File: src/rtl/l2_norm_sqrt_if.sv
// ---------------------------------------------------------------------------
// l2_norm_sqrt_if
// Groups the stream signals between the accumulator (master) and the
// square-root consumer (slave).
//   f          master->slave  IN_W     sum-of-squares word
//   valid_in   master->slave  1        f valid this cycle (no ready)
//   root       slave->master  OUT_W+1  integer square root, held between pulses
//   valid_out  slave->master  1        one-cycle pulse, root valid
//   busy       slave->master  1        engine computing or input buffer non-empty
//   overflow   slave->master  1        sticky: an input word was dropped
//   state_dbg  slave->master  1        engine FSM state (0 = IDLE, 1 = CALC)
// Handshake: valid_in has no ready; every word with valid_in=1 is captured
// on that rising edge or dropped (raising overflow) when the buffer is full.
// valid_out is a single-cycle qualifier for root; nothing acknowledges it.
// ---------------------------------------------------------------------------
interface l2_norm_sqrt_if #(
  parameter int IN_W  = 20,
  parameter int OUT_W = IN_W / 2
);
  logic [IN_W-1:0]  f;
  logic             valid_in;
  logic [OUT_W:0]   root;
  logic             valid_out;
  logic             busy;
  logic             overflow;
  logic             state_dbg;

  modport master (
    output f, valid_in,
    input  root, valid_out, busy, overflow, state_dbg
  );

  modport slave (
    input  f, valid_in,
    output root, valid_out, busy, overflow, state_dbg
  );
endinterface

File: src/rtl/l2_norm_sqrt.sv
// ---------------------------------------------------------------------------
// l2_norm_sqrt
// Integer square root of each sum-of-squares word from the L2-norm
// accumulator. Words are captured into a small FIFO (the source cannot be
// stalled) and a digit-by-digit engine resolves one root bit per cycle.
//
// Ports:
//   clk    rising-edge clock
//   reset  asynchronous, active-low reset
//   bus    l2_norm_sqrt_if.slave (f/valid_in in; root/valid_out/busy/
//          overflow/state_dbg out)
//
// Build option:
//   L2_SQRT_ROUND_EN  defined: result rounded to nearest (may reach 2^OUT_W,
//                     using root[OUT_W]); undefined: floor(sqrt(f)).
//                     Timing is identical in both builds.
// ---------------------------------------------------------------------------
module l2_norm_sqrt #(
  parameter int IN_W       = 20,
  parameter int FIFO_DEPTH = 4
) (
  input  logic            clk,
  input  logic            reset,
  l2_norm_sqrt_if.slave   bus
);
  localparam int OUT_W = IN_W / 2;
  localparam int REM_W = OUT_W + 2;
  localparam int PTR_W = $clog2(FIFO_DEPTH);
  localparam int CNT_W = $clog2(OUT_W);

  typedef enum logic {IDLE = 1'b0, CALC = 1'b1} state_e;

  state_e             state_q, state_d;

  // Input FIFO; pointers carry one extra wrap bit to tell full from empty.
  logic [IN_W-1:0]    mem_q [FIFO_DEPTH];
  logic [IN_W-1:0]    mem_d [FIFO_DEPTH];
  logic [PTR_W:0]     wr_ptr_q, wr_ptr_d;
  logic [PTR_W:0]     rd_ptr_q, rd_ptr_d;

  // Engine registers.
  logic [IN_W-1:0]    rad_q, rad_d;
  logic [REM_W-1:0]   rem_q, rem_d;
  logic [OUT_W-1:0]   root_q, root_d;
  logic [CNT_W-1:0]   cnt_q, cnt_d;

  // Output registers.
  logic [OUT_W:0]     root_out_q, root_out_d;
  logic               valid_out_q, valid_out_d;
  logic               overflow_q, overflow_d;

  logic               fifo_empty, fifo_full, push, pop;
  logic [REM_W-1:0]   rem_shift, trial, rem_next;
  logic [OUT_W-1:0]   root_next;
  logic [OUT_W:0]     final_root;
  logic               ge;

  assign fifo_empty = (wr_ptr_q == rd_ptr_q);
  assign fifo_full  = (wr_ptr_q[PTR_W] != rd_ptr_q[PTR_W]) &&
                      (wr_ptr_q[PTR_W-1:0] == rd_ptr_q[PTR_W-1:0]);

  // The engine only takes a word while idle; a pop on the same edge frees a
  // slot, so a full FIFO still accepts the incoming word in that case.
  assign pop  = (state_q == IDLE) && !fifo_empty;
  assign push = bus.valid_in && (!fifo_full || pop);

  // One restoring-sqrt step. The top two bits of rem_q are always zero
  // (rem <= 2*root), so truncating the shifted remainder loses nothing.
  assign rem_shift = REM_W'({rem_q, rad_q[IN_W-1 -: 2]});
  assign trial     = {root_q, 2'b01};
  assign ge        = (rem_shift >= trial);
  assign rem_next  = ge ? (rem_shift - trial) : rem_shift;
  assign root_next = {root_q[OUT_W-2:0], ge};

`ifdef L2_SQRT_ROUND_EN
  // f > r^2 + r  <=>  f >= (r + 0.5)^2 for integers, i.e. round half up.
  assign final_root = (rem_next > REM_W'(root_next)) ?
                      ({1'b0, root_next} + (OUT_W+1)'(1)) : {1'b0, root_next};
`else
  assign final_root = {1'b0, root_next};
`endif

  // State register.
  always_ff @(posedge clk or negedge reset) begin
    if (!reset) state_q <= IDLE;
    else        state_q <= state_d;
  end

  // Next-state logic.
  always_comb begin
    state_d = state_q;
    case (state_q)
      IDLE:    if (!fifo_empty)   state_d = CALC;
      CALC:    if (cnt_q == '0)   state_d = IDLE;
      default:                    state_d = IDLE;
    endcase
  end

  // Datapath / output logic.
  always_comb begin
    mem_d       = mem_q;
    wr_ptr_d    = wr_ptr_q;
    rd_ptr_d    = rd_ptr_q;
    rad_d       = rad_q;
    rem_d       = rem_q;
    root_d      = root_q;
    cnt_d       = cnt_q;
    root_out_d  = root_out_q;
    valid_out_d = 1'b0;
    overflow_d  = overflow_q;

    if (push) begin
      mem_d[wr_ptr_q[PTR_W-1:0]] = bus.f;
      wr_ptr_d = wr_ptr_q + (PTR_W+1)'(1);
    end
    if (bus.valid_in && !push) overflow_d = 1'b1;

    if (pop) begin
      rad_d    = mem_q[rd_ptr_q[PTR_W-1:0]];
      rem_d    = '0;
      root_d   = '0;
      cnt_d    = CNT_W'(OUT_W - 1);
      rd_ptr_d = rd_ptr_q + (PTR_W+1)'(1);
    end

    if (state_q == CALC) begin
      rem_d  = rem_next;
      root_d = root_next;
      rad_d  = rad_q << 2;
      cnt_d  = cnt_q - CNT_W'(1);
      if (cnt_q == '0) begin
        root_out_d  = final_root;
        valid_out_d = 1'b1;
      end
    end
  end

  always_ff @(posedge clk or negedge reset) begin
    if (!reset) begin
      for (int i = 0; i < FIFO_DEPTH; i++) mem_q[i] <= '0;
      wr_ptr_q    <= '0;
      rd_ptr_q    <= '0;
      rad_q       <= '0;
      rem_q       <= '0;
      root_q      <= '0;
      cnt_q       <= '0;
      root_out_q  <= '0;
      valid_out_q <= 1'b0;
      overflow_q  <= 1'b0;
    end else begin
      for (int i = 0; i < FIFO_DEPTH; i++) mem_q[i] <= mem_d[i];
      wr_ptr_q    <= wr_ptr_d;
      rd_ptr_q    <= rd_ptr_d;
      rad_q       <= rad_d;
      rem_q       <= rem_d;
      root_q      <= root_d;
      cnt_q       <= cnt_d;
      root_out_q  <= root_out_d;
      valid_out_q <= valid_out_d;
      overflow_q  <= overflow_d;
    end
  end

  assign bus.root      = root_out_q;
  assign bus.valid_out = valid_out_q;
  assign bus.overflow  = overflow_q;
  assign bus.busy      = (state_q == CALC) || !fifo_empty;
  assign bus.state_dbg = state_q;

endmodule
File: src/flat_wrapper.sv
// flat-port wrapper written by rule: the top's interface ports become plain ports
module l2_norm_sqrt_flat 
#(
  parameter int IN_W       = 20,
  parameter int FIFO_DEPTH = 4
)
  (clk, reset, bus_f, bus_valid_in, bus_root, bus_valid_out, bus_busy, bus_overflow, bus_state_dbg);
  l2_norm_sqrt_if #(.IN_W(IN_W)) bus_i ();
  input  logic clk;
  input  logic reset;
  input wire logic [$bits(bus_i.f)-1:0] bus_f;
  input wire logic [$bits(bus_i.valid_in)-1:0] bus_valid_in;
  output wire logic [$bits(bus_i.root)-1:0] bus_root;
  output wire logic [$bits(bus_i.valid_out)-1:0] bus_valid_out;
  output wire logic [$bits(bus_i.busy)-1:0] bus_busy;
  output wire logic [$bits(bus_i.overflow)-1:0] bus_overflow;
  output wire logic [$bits(bus_i.state_dbg)-1:0] bus_state_dbg;
  assign bus_i.f = bus_f;
  assign bus_i.valid_in = bus_valid_in;
  assign bus_root = bus_i.root;
  assign bus_valid_out = bus_i.valid_out;
  assign bus_busy = bus_i.busy;
  assign bus_overflow = bus_i.overflow;
  assign bus_state_dbg = bus_i.state_dbg;
  l2_norm_sqrt #(.IN_W(IN_W), .FIFO_DEPTH(FIFO_DEPTH)) u_core (.clk(clk), .reset(reset), .bus(bus_i));
endmodule
File: config.mk
export PLATFORM = asap7
export DESIGN_NAME = l2_norm_sqrt_flat
export DESIGN_NICKNAME = d
export VERILOG_FILES = /design/src/rtl/l2_norm_sqrt_if.sv /design/src/rtl/l2_norm_sqrt.sv /design/src/flat_wrapper.sv
export SDC_FILE = /design/constraint.sdc
export NUM_CORES = 1
export LEC_CHECK = 0
export BUFFER_PORTS_ARGS = -buffer_cell BUFx2_ASAP7_75t_R
export CAP_MARGIN = 15
export CORE_ASPECT_RATIO = 2
export CORE_UTILIZATION = 50
export CORNER = TC
export CTS_CLUSTER_SIZE = 10
export DETAILED_ROUTE_END_ITERATION = 16
export PLACE_DENSITY_LB_ADDON = 0.05
export SLEW_MARGIN = 30
export SYNTH_ARGS = -nofsm -noshare
export SYNTH_HDL_FRONTEND = slang
export SYNTH_SLANG_ARGS = --single-unit
File: constraint.sdc
# times in ps, capacitances in fF
create_clock -name clk -period 815 [get_ports clk]
set_input_delay 0 -clock clk [delete_from_list [all_inputs] [get_ports clk]]
set_output_delay 0 -clock clk [all_outputs]
set_load 2 [all_outputs]
==> impl_metrics.toml, run 1 <==
[outcome]
status = "finished clean"

[clocking]
numClockSinks = 143
h-tree-depth = 4
cts_buffers = 17
clockBufferDepth = 2
clock_latency_ps = 87
cts_tree = "built"
cts-root-buf = "BUFx4"
clk_pin_slew_ps = 15

[cells_and_area]
post_route_cells_drive_above_1_share_pct = 35.8
area_growth_pct = 22.6
nets = 1050
antenna_cells = 0

[worst_setup_path]
crit_path_start = "u_core.rd_ptr_q[0]$_DFFE_PN0P_"
cp_top_family = "simple AND/OR/NAND/NOR gates"
critPathMaxStageDelay_ps = 117
reg2reg_from = "u_core.rd_ptr_q[0]$_DFFE_PN0P_"
critPathCaptureType = "flip-flop"
cp_cell_sequence = "XOR2x2, OR4x1, AND3x1, NAND2x1, BUFx6f, BUFx3, NAND2x1, OA21x2"
crit_top_cell = "NAND2x1"
cp.arrival_ps = 570
cp.required_ps = 881
worst_path_max_delay_cell = "DFFASRHQNx1"
cp-start-kind = "flip-flop"
critPathMaxFanout = 24
path_class = "reg -> reg"
crit_buf_inv = 2

[synthesis]
synth_common_cells = "DFFASRHQNx1 (143), NAND2x1 (105), INVx1 (98), AO21x1 (80), OA21x2 (74)"
yosys.area.top_type = "DFFASRHQNx1"
synth_ff_type = "DFFASRHQNx1"
synth_area_per_cell_um2 = 0.145
async_reset_ff_share_pct = 100
synth-seq-cells = 143
synthesis.area_um2 = 110
netlist_top_cells_area = "DFFASRHQNx1 (49%), NAND2x1 (8.4%), OA21x2 (6.9%)"
synthDistinctLibCells = 34
yosysWarnings = 1
synth.most_common_cell = "DFFASRHQNx1"
syn_inst = 757
yosysSeqAreaShare_pct = 49.4
synth_top_area_share_pct = 49.4

[route]
drc = 0
vias = 7580
drt_pass1_iterations = 4
wl_um = 2120
drtIter0Drc = 216
wl_per_cell_um = 1.78
ant_nets = 0
viasPerCell = 6.35

[global_route]
grtUsageTotal_pct = 9.49
grt_pass1_wl_um = 3500
grt_max_degree = 81
first_global_vias = 7333
grt_overflow = 0

[placement]
gp_congestion = 0.529
post-dp-hpwl_um = 1410
port_buffers = 36

[timing]
finClkSkew_ps = 6.55
worst_pin_slew_ps = 208
finalSetupViolations = 0
final.setup.tns_ps = 0
slew_headroom_pct = 34.9
rsz0062_at_grt = "false"
fin_crit_sh_pct = 61.8
max_freq_mhz = 1980
layout_min_cycle_time_ps = 504
hold_viol = 0
drv_slew = 0

[floorplanning]
floorplan.initialDensity_pct = 50.6
fp-row-count = 77
die_h_um = 22.9
core_area_um2 = 217
ios = 38
die_w_um = 12.5
die_area_um2 = 286

[flow_run]
cap_violations = 0

[hold_path]
hp-class = "in -> async"

[pwr]
power_leakage_nw = 89.4
peakVddDrop_v = 0.00443
p_per_area_nw_per_um2 = 10000
power_mw = 1.35
[cell type report]
class | instances | area, um2
tie | 144 | 6.30
multi-input combinational | 462 | 47.2
clock buffer | 26 | 4.91
timing repair buffer | 158 | 12.5
clock inverter | 6 | 0.481
fill | 1188 | 82.2
sequential | 143 | 54.2
tap | 154 | 4.49
inverter | 100 | 4.43
[cell families after synthesis]
family,share of synthesized area [%]
flip-flops,49.4
buffers and inverters,7.50
other,0.0798
adder cells (fa/ha/maj),0.784
AND/OR/NAND/NOR,16.3
XOR/XNOR,3.22
AO/OA/AOI/OAI,22.7
[metal layers]
layer	GRT usage, %	wire (um)
M3	21.8	1230
M5	2.36	38
M2	19.4	709
M4	2.34	144
M7	0	0
M6	0	0
[worst paths after layout]
| kind | end | slack (ps) | depth (start not counted) |
|---|---|---|---|
| min in group clk | u_core.mem_q[53]$_DFFE_PN0P_ | 9 | 6 |
| min reg2reg | u_core.rad_q[16]$_DFFE_PN0P_ | 66 | 2 |
| max in group asynchronous | u_core.mem_q[32]$_DFFE_PN0P_ | 745 | 5 |
| max reg2reg | u_core.mem_q[72]$_DFFE_PN0P_ | 311 | 8 |
| max | u_core.mem_q[72]$_DFFE_PN0P_ | 311 | 8 |
| min | u_core.cnt_q[2]$_DFFE_PN0P_ | 6 | 6 |
[cell usage in the layout, fill, tap and decap left out, drive strengths merged, types with 2 or more instances in the layout]
cell / Yosys / layout
DFFASRHQN: 143 / 143
NOR3: 2 / 2
OR4: 2 / 2
NAND3: 8 / 8
OR3: 23 / 23
TIEHI: 1 / 143
XOR2: 7 / 7
OA21: 74 / 74
MAJ: 5 / 5
XNOR2: 15 / 15
INV: 100 / 106
AND3: 13 / 13
AO21: 80 / 80
AND2: 11 / 11
AO22: 5 / 5
BUF: 50 / 184
AO32: 8 / 8
NAND2: 105 / 105
OAI21: 7 / 7
OA211: 64 / 64
NOR2: 26 / 26
[sequential cells by signal, indices dropped and copies added, names as in the netlist, 3 cells and up]
signal,flops
u_core.rad_q,20
u_core.rem_q,10
u_core.rd_ptr_q,3
u_core.wr_ptr_q,3
u_core.cnt_q,4
u_core.mem_q,80
u_core.root_q,10
u_core.bus.root,10
[worst reg2reg max path: cells and delay by family, from the launching register on]
family,cells,stage delay [ps]
compound gates,1,24
xor+xnor,1,62
buf+inv,2,78
flops,1,117
simple gates,4,205
[where the power goes]
group          internal [mW]  switching (mW)  total (mW)
clock network          0.126          0.0817       0.207
registers              0.355          0.0798       0.435
logic                  0.377           0.332       0.709
total                  0.858           0.493        1.35
[per-stage QoR]
stage / cell area, um2 / util [%] / setup slack [ps] / hold slack (ps) / std cells
final: 135 / 62.1 / 311 / 5.52 / 1193
after global routing: 135 / 62.1 / 288 / 4.17 / 1193
after CTS: 135 / 62.1 / 311 / 6.07 / 1193
after detailed placement: 121 / 55.8 / 317 / 29.4 / 1051
after global placement: 120 / 55.3 / 263 / 29.5 / 1045
after floorplan: 116 / - / 477 / -21.2 / 899
[repair_timing]
item	in CTS	in global routing
hold buffers	110	0
hold endpoints to repair	163	0
setup buffers	0	0
setup endpoints to repair	0	0
Note: power is estimated with default switching activity, not from simulation.
==> inputs of run 2 (changes only) <==
--- a/config.mk
+++ b/config.mk
@@ -5,6 +5,7 @@
 export SDC_FILE = /design/constraint.sdc
 export NUM_CORES = 1
 export LEC_CHECK = 0
+export ABC_AREA = 1
 export BUFFER_PORTS_ARGS = -buffer_cell BUFx2_ASAP7_75t_R
 export CAP_MARGIN = 15
 export CORE_ASPECT_RATIO = 2
==> constraint.sdc (replaced) <==
# times in ps, capacitances in fF
create_clock -name clk -period 490 [get_ports clk]
set_input_delay 0 -clock clk [delete_from_list [all_inputs] [get_ports clk]]
set_output_delay 0 -clock clk [all_outputs]
set_load 2 [all_outputs]
==> impl_metrics.toml, run 2 <==
[floorplanning]
die_area_um2 = 303
core_area_um2 = 229
die_w_um = 12.8
floorplan.initialDensity_pct = 51.1
ios = 38
fp-row-count = 79
die_h_um = 23.6

[synthesis]
synth_top_area_share_pct = 46.3
synth_area_per_cell_um2 = 0.140
netlist_top_cells_area = "DFFASRHQNx1 (46%), NOR2x1 (7.4%), OA21x2 (7.1%)"
async_reset_ff_share_pct = 100
synth_common_cells = "DFFASRHQNx1 (143), INVx1 (103), NOR2x1 (99), AO21x1 (91), OA21x2 (81)"
synth.most_common_cell = "DFFASRHQNx1"
synth-seq-cells = 143
synthesis.area_um2 = 117
yosys.area.top_type = "DFFASRHQNx1"
yosysWarnings = 1
syn_inst = 838
synth_ff_type = "DFFASRHQNx1"
synthDistinctLibCells = 34
yosysSeqAreaShare_pct = 46.3

[route]
wl_um = 2410
routed-wl-m4_um = 118
vias = 7897
ant_nets = 0
drc = 0
wl_m2_um = 804
viasPerCell = 6.23
wl_per_cell_um = 1.90
drtIter0Drc = 122
routed-wl-m3_um = 1450
drt_pass1_iterations = 4

[cells_and_area]
area_growth_pct = 21.5
largest_reg_flops = 80
multiInputGateArea_um2 = 53.6
regArea_um2 = 54.2
antenna_cells = 0
fill_cells = 1307
top_register = "u_core.mem_q"
post_route_cells_drive_above_1_share_pct = 27.6
instances_no_fill = 1267
reg.largest.list = "u_core.mem_q (80), u_core.rad_q (20)"
layout_common_cells = "DFFASRHQNx1 (143), TIEHIx1 (143), BUFx2 (139), INVx1 (103), NOR2x1 (99)"
nets = 1120

[global_route]
grt_overflow = 0
first_global_vias = 7722
grtUsageTotal_pct = 9.99
grt_pass1_wl_um = 3840
grt_max_degree = 76

[clocking]
holdBufCountCts = 101
clockBufferDepth = 2
h-tree-depth = 4
cts-root-buf = "BUFx8"
postCtsSetupBuffers = 0
numClockSinks = 143
cts_tree = "built"
clk_pin_slew_ps = 13
clock_latency_ps = 80
cts_buffers = 17

[timing]
worst_pin_slew_ps = 178
max_freq_mhz = 2570
finalSetupViolations = 0
finClkSkew_ps = 7.79
worst_hold_slack_ps = 3.90
slew_headroom_pct = 44.4
rsz0062_at_grt = "false"
final.setup.tns_ps = 0
hold_viol = 0
layout_min_cycle_time_ps = 389
drv_slew = 0
timing.final.ws_setup_ps = 101
fin_crit_sh_pct = 79.4

[worst_setup_path]
path_class = "reg -> out"
worst_path_max_delay_cell = "DFFASRHQNx1"
crit_path_start = "u_core.wr_ptr_q[0]$_DFFE_PN0P_"
reg2reg_from = "u_core.wr_ptr_q[0]$_DFFE_PN0P_"
cp.arrival_ps = 389
cp_cell_sequence = "XOR2x2, NOR2x1, AND3x1, INVx2, BUFx2"
critPathMaxFanout = 15
critPathCaptureType = "output pin"
cp.required_ps = 490
cp-start-kind = "flip-flop"
critPathMaxStageDelay_ps = 92

[pwr]
power_leakage_nw = 93.9
peakVddDrop_v = 0.00804
p_per_area_nw_per_um2 = 16900

[placement]
placed_cells = 1131
port_buffers = 36
gp_congestion = 0.525
post-dp-hpwl_um = 1620
dp_slack_ps = 128

[hold_path]
min-delay-start = "bus_f[1]"
hp-class = "in -> reg"

[outcome]
status = "finished clean"

[flow_run]
cap_violations = 0
[run 2: cell count changes after synthesis, moves of 8 or more]
cell / previous run / this run
BUFx3: 0 / 19
NAND2x1: 105 / 70
AO32x1: 8 / 0
AO21x1: 80 / 91
BUFx2: 48 / 35
OA211x2: 64 / 2
NOR2x1: 26 / 99
OAI21x1: 7 / 30
AND3x1: 13 / 46
AO22x1: 4 / 25
AOI21x1: 0 / 31
OR3x1: 23 / 6
[run 2: cell families after synthesis]
family / after synthesis / share of synthesized area [%]
flip-flops: 143 / 46.3
XOR/XNOR: 25 / 3.43
AO/OA/AOI/OAI: 269 / 24.1
adder cells (fa/ha/maj): 1 / 0.174
AND/OR/NAND/NOR: 236 / 18.0
buffers and inverters: 162 / 7.94
other: 2 / 0.0747
[run 2: worst paths after layout]
kind                       slack (ps)                      endpoint  cells past startpoint
hold / removal                      4  u_core.mem_q[41]$_DFFE_PN0P_                      5
setup / recovery                  101                      bus_busy                      5
min in group asynchronous           5  u_core.rad_q[11]$_DFFE_PN0P_                      6
setup reg to reg                  107  u_core.mem_q[16]$_DFFE_PN0P_                      7
max in group asynchronous         408   u_core.mem_q[4]$_DFFE_PN0P_                      6
hold reg to reg                    60  u_core.rad_q[19]$_DFFE_PN0P_                      1
[run 2: stage by stage]
step                      power [mW]  utilization, %  area (um2)
after floorplan                 1.81               -         123
after CTS                       2.42            62.0         142
final                           2.41            62.1         142
after global routing            2.50            62.1         142
after detailed placement        1.94            55.7         128
after global placement          1.93            55.7         128
[run 2: final cells by class]
| cell class | count | share of cell area (%) |
|---|---|---|
| Sequential cell | 143 | 38.1 |
| Clock buffer | 22 | 4.33 |
| Tap cell | 158 | 3.24 |
| Tie cell | 144 | 4.43 |
| Multi-Input combinational cell | 531 | 37.6 |
| Inverter | 105 | 3.27 |
| Timing Repair Buffer | 154 | 8.37 |
| Clock inverter | 10 | 0.645 |
[run 2: worst max-delay path: cells and delay by family, from the launching register on]
| kind | cells | cell delay, ps |
|---|---|---|
| XOR/XNOR | 1 | 46 |
| buffers and inverters | 2 | 86 |
| flip-flops | 1 | 92 |
| AND/OR/NAND/NOR | 2 | 81 |
[run 2: report_power, final]
| group | switching, mW | total, mW | internal [mW] |
|---|---|---|---|
| Combinational | 0.662 | 1.24 | 0.578 |
| Clock | 0.162 | 0.437 | 0.275 |
| Sequential | 0.143 | 0.734 | 0.591 |
[run 2: routing by layer]
metal | global-route usage, % | share of wire, % | up-vias
M3 | 24.6 | 60 | 262
M5 | 2.23 | 1.5 | 0
M2 | 18.7 | 33 | 4511
M7 | 0 | 0 | -
M1 | - | - | 3095
M4 | 2.26 | 4.9 | 29
M6 | 0 | 0 | 0
==> inputs of run 3 (changes only) <==
==> constraint.sdc (replaced) <==
# times in ps, capacitances in fF
create_clock -name clk -period 370 [get_ports clk]
set_input_delay 0 -clock clk [delete_from_list [all_inputs] [get_ports clk]]
set_output_delay 0 -clock clk [all_outputs]
set_load 2 [all_outputs]
==> impl_metrics.toml, run 3 (synthesized netlist as in run 2, its figures left out) <==
[outcome]
status = "finished clean"

[worst_setup_path]
cp_top_family = "compound AO/OA/AOI/OAI gates"
crit_buf_inv = 1
critPathCaptureType = "flip-flop"
path_class = "reg -> reg"
cp.arrival_ps = 403
reg2reg_from = "u_core.root_q[1]$_DFFE_PN0P_"
cp.required_ps = 426
crit_path_start = "u_core.root_q[1]$_DFFE_PN0P_"
critPathMaxFanout = 9
cp-start-kind = "flip-flop"
cp_cell_sequence = "INVx1, NOR2x1, AOI21x1, OAI21x1, AOI21x1, NOR3x1, OAI21x1"
critPathMaxStageDelay_ps = 85
worst_path_max_delay_cell = "DFFASRHQNx1"

[timing]
final.setup.tns_ps = 0
worst_pin_slew_ps = 130
finalSetupViolations = 0
max_freq_mhz = 2880
rsz0062_at_grt = "false"
fin_crit_sh_pct = 93.8
layout_min_cycle_time_ps = 347
finClkSkew_ps = 6.74
drv_slew = 0
hold_viol = 0
slew_headroom_pct = 59.5

[clocking]
clock_latency_ps = 79
clk_pin_slew_ps = 13
postCtsSetupBuffers = 0
holdBufCountCts = 105
cts_buffers = 17
cts_tree = "built"
numClockSinks = 143
h-tree-depth = 4
cts-root-buf = "BUFx8"
clockBufferDepth = 2

[route]
wl_per_cell_um = 1.89
drt_pass1_iterations = 4
vias = 7991
ant_nets = 0
wl_um = 2430
drc = 0
viasPerCell = 6.23
drtIter0Drc = 117

[pwr]
p_comb_share_pct = 52.9
p_sw_share_pct = 40.2
power_leakage_nw = 95.9
p_int_mw = 1.92
power_mw = 3.22
seqPwrFrac_pct = 29.7
p_per_area_nw_per_um2 = 22400
switchingPower_mw = 1.29
p_clk_share_pct = 17.4
peakVddDrop_v = 0.0124

[cells_and_area]
top_register = "u_core.mem_q"
multiInputGateArea_um2 = 53.6
instances_no_fill = 1283
nets = 1136
regArea_um2 = 54.2
layout_common_cells = "DFFASRHQNx1 (143), TIEHIx1 (143), BUFx2 (140), INVx1 (103), NOR2x1 (99)"
largest_reg_flops = 80
design_area_um2 = 144
antenna_cells = 0
fill_cells = 1333
reg.largest.list = "u_core.mem_q (80), u_core.rad_q (20)"
area_growth_pct = 22.6
post_route_cells_drive_above_1_share_pct = 28.6

[hold_path]
hp-class = "in -> async"

[floorplanning]
die_w_um = 12.8
floorplan.initialDensity_pct = 51.1
die_area_um2 = 303
ios = 38
die_h_um = 23.6
core_area_um2 = 229
fp-row-count = 79

[placement]
post-dp-hpwl_um = 1630
gp_congestion = 0.526
placed_cells = 1146
port_buffers = 36
placed_area_um2 = 129

[global_route]
grt_pass1_wl_um = 3860
grt_overflow = 0
grtUsageTotal_pct = 10.1
first_global_vias = 7557
grt_max_degree = 69

[flow_run]
cap_violations = 0
run 3: power groups by stage:
stage / sequential (mW) / clock (mW) / combinational (mW)
2_1_floorplan: 0.933 / 0 / 1.46
3_3_place_gp: 0.964 / 0 / 1.64
3_5_place_dp: 0.965 / 0 / 1.65
4_1_cts: 0.957 / 0.566 / 1.71
5_1_grt: 0.971 / 0.582 / 1.79
6_report: 0.955 / 0.560 / 1.70
run 3: metal layers:
| metal | vias to the layer above | wire, um | part of all wire [%] | GRT usage, % |
|---|---|---|---|---|
| M7 | - | 0 | 0 | 0 |
| M6 | 0 | 0 | 0 | 0 |
| M5 | 0 | 37 | 1.5 | 2.16 |
| M4 | 23 | 119 | 4.9 | 2.18 |
| M3 | 252 | 1480 | 61 | 25.0 |
| M2 | 4589 | 789 | 32 | 19.1 |
| M1 | 3127 | - | - | - |
run 3: area by class of cell:
class | instances | area share, %
Tap cell | 158 | 3.21
Tie cell | 144 | 4.39
Clock inverter | 12 | 0.711
Sequential cell | 143 | 37.7
Clock buffer | 20 | 4.03
Timing Repair Buffer | 170 | 9.38
Multi-Input combinational cell | 531 | 37.3
Inverter | 105 | 3.24
run 3: tightest hold or removal path: stages:
cell and delay, ps:
BUFx2 13, BUFx2 16, BUFx2 16, BUFx4 26
BUFx8 41
run 3: path summary, 6_finish.rpt:
kind / to / slack, ps / depth (start not counted)
max: u_core.rem_q[9]$_DFFE_PN0P_ / 23 / 7
min: u_core.rem_q[8]$_DFFE_PN0P_ / 1 / 5
max reg2reg: u_core.rem_q[9]$_DFFE_PN0P_ / 23 / 7
min reg2reg: u_core.rad_q[1]$_DFFE_PN0P_ / 60 / 1
max in group asynchronous: u_core.mem_q[64]$_DFFE_PN0P_ / 312 / 5
min in group clk: u_core.mem_q[46]$_DFFE_PN0P_ / 3 / 5
run 3: per-stage QoR:
step	hold WS, ps	setup slack (ps)	utilization, %
6_report	1.11	23.1	62.7
4_1_cts	0.508	21.9	62.7
3_3_place_gp	29.7	22.1	56.3
3_5_place_dp	29.9	20.7	56.3
2_1_floorplan	-21.2	76.9	-
5_1_grt	0.945	13.9	62.7
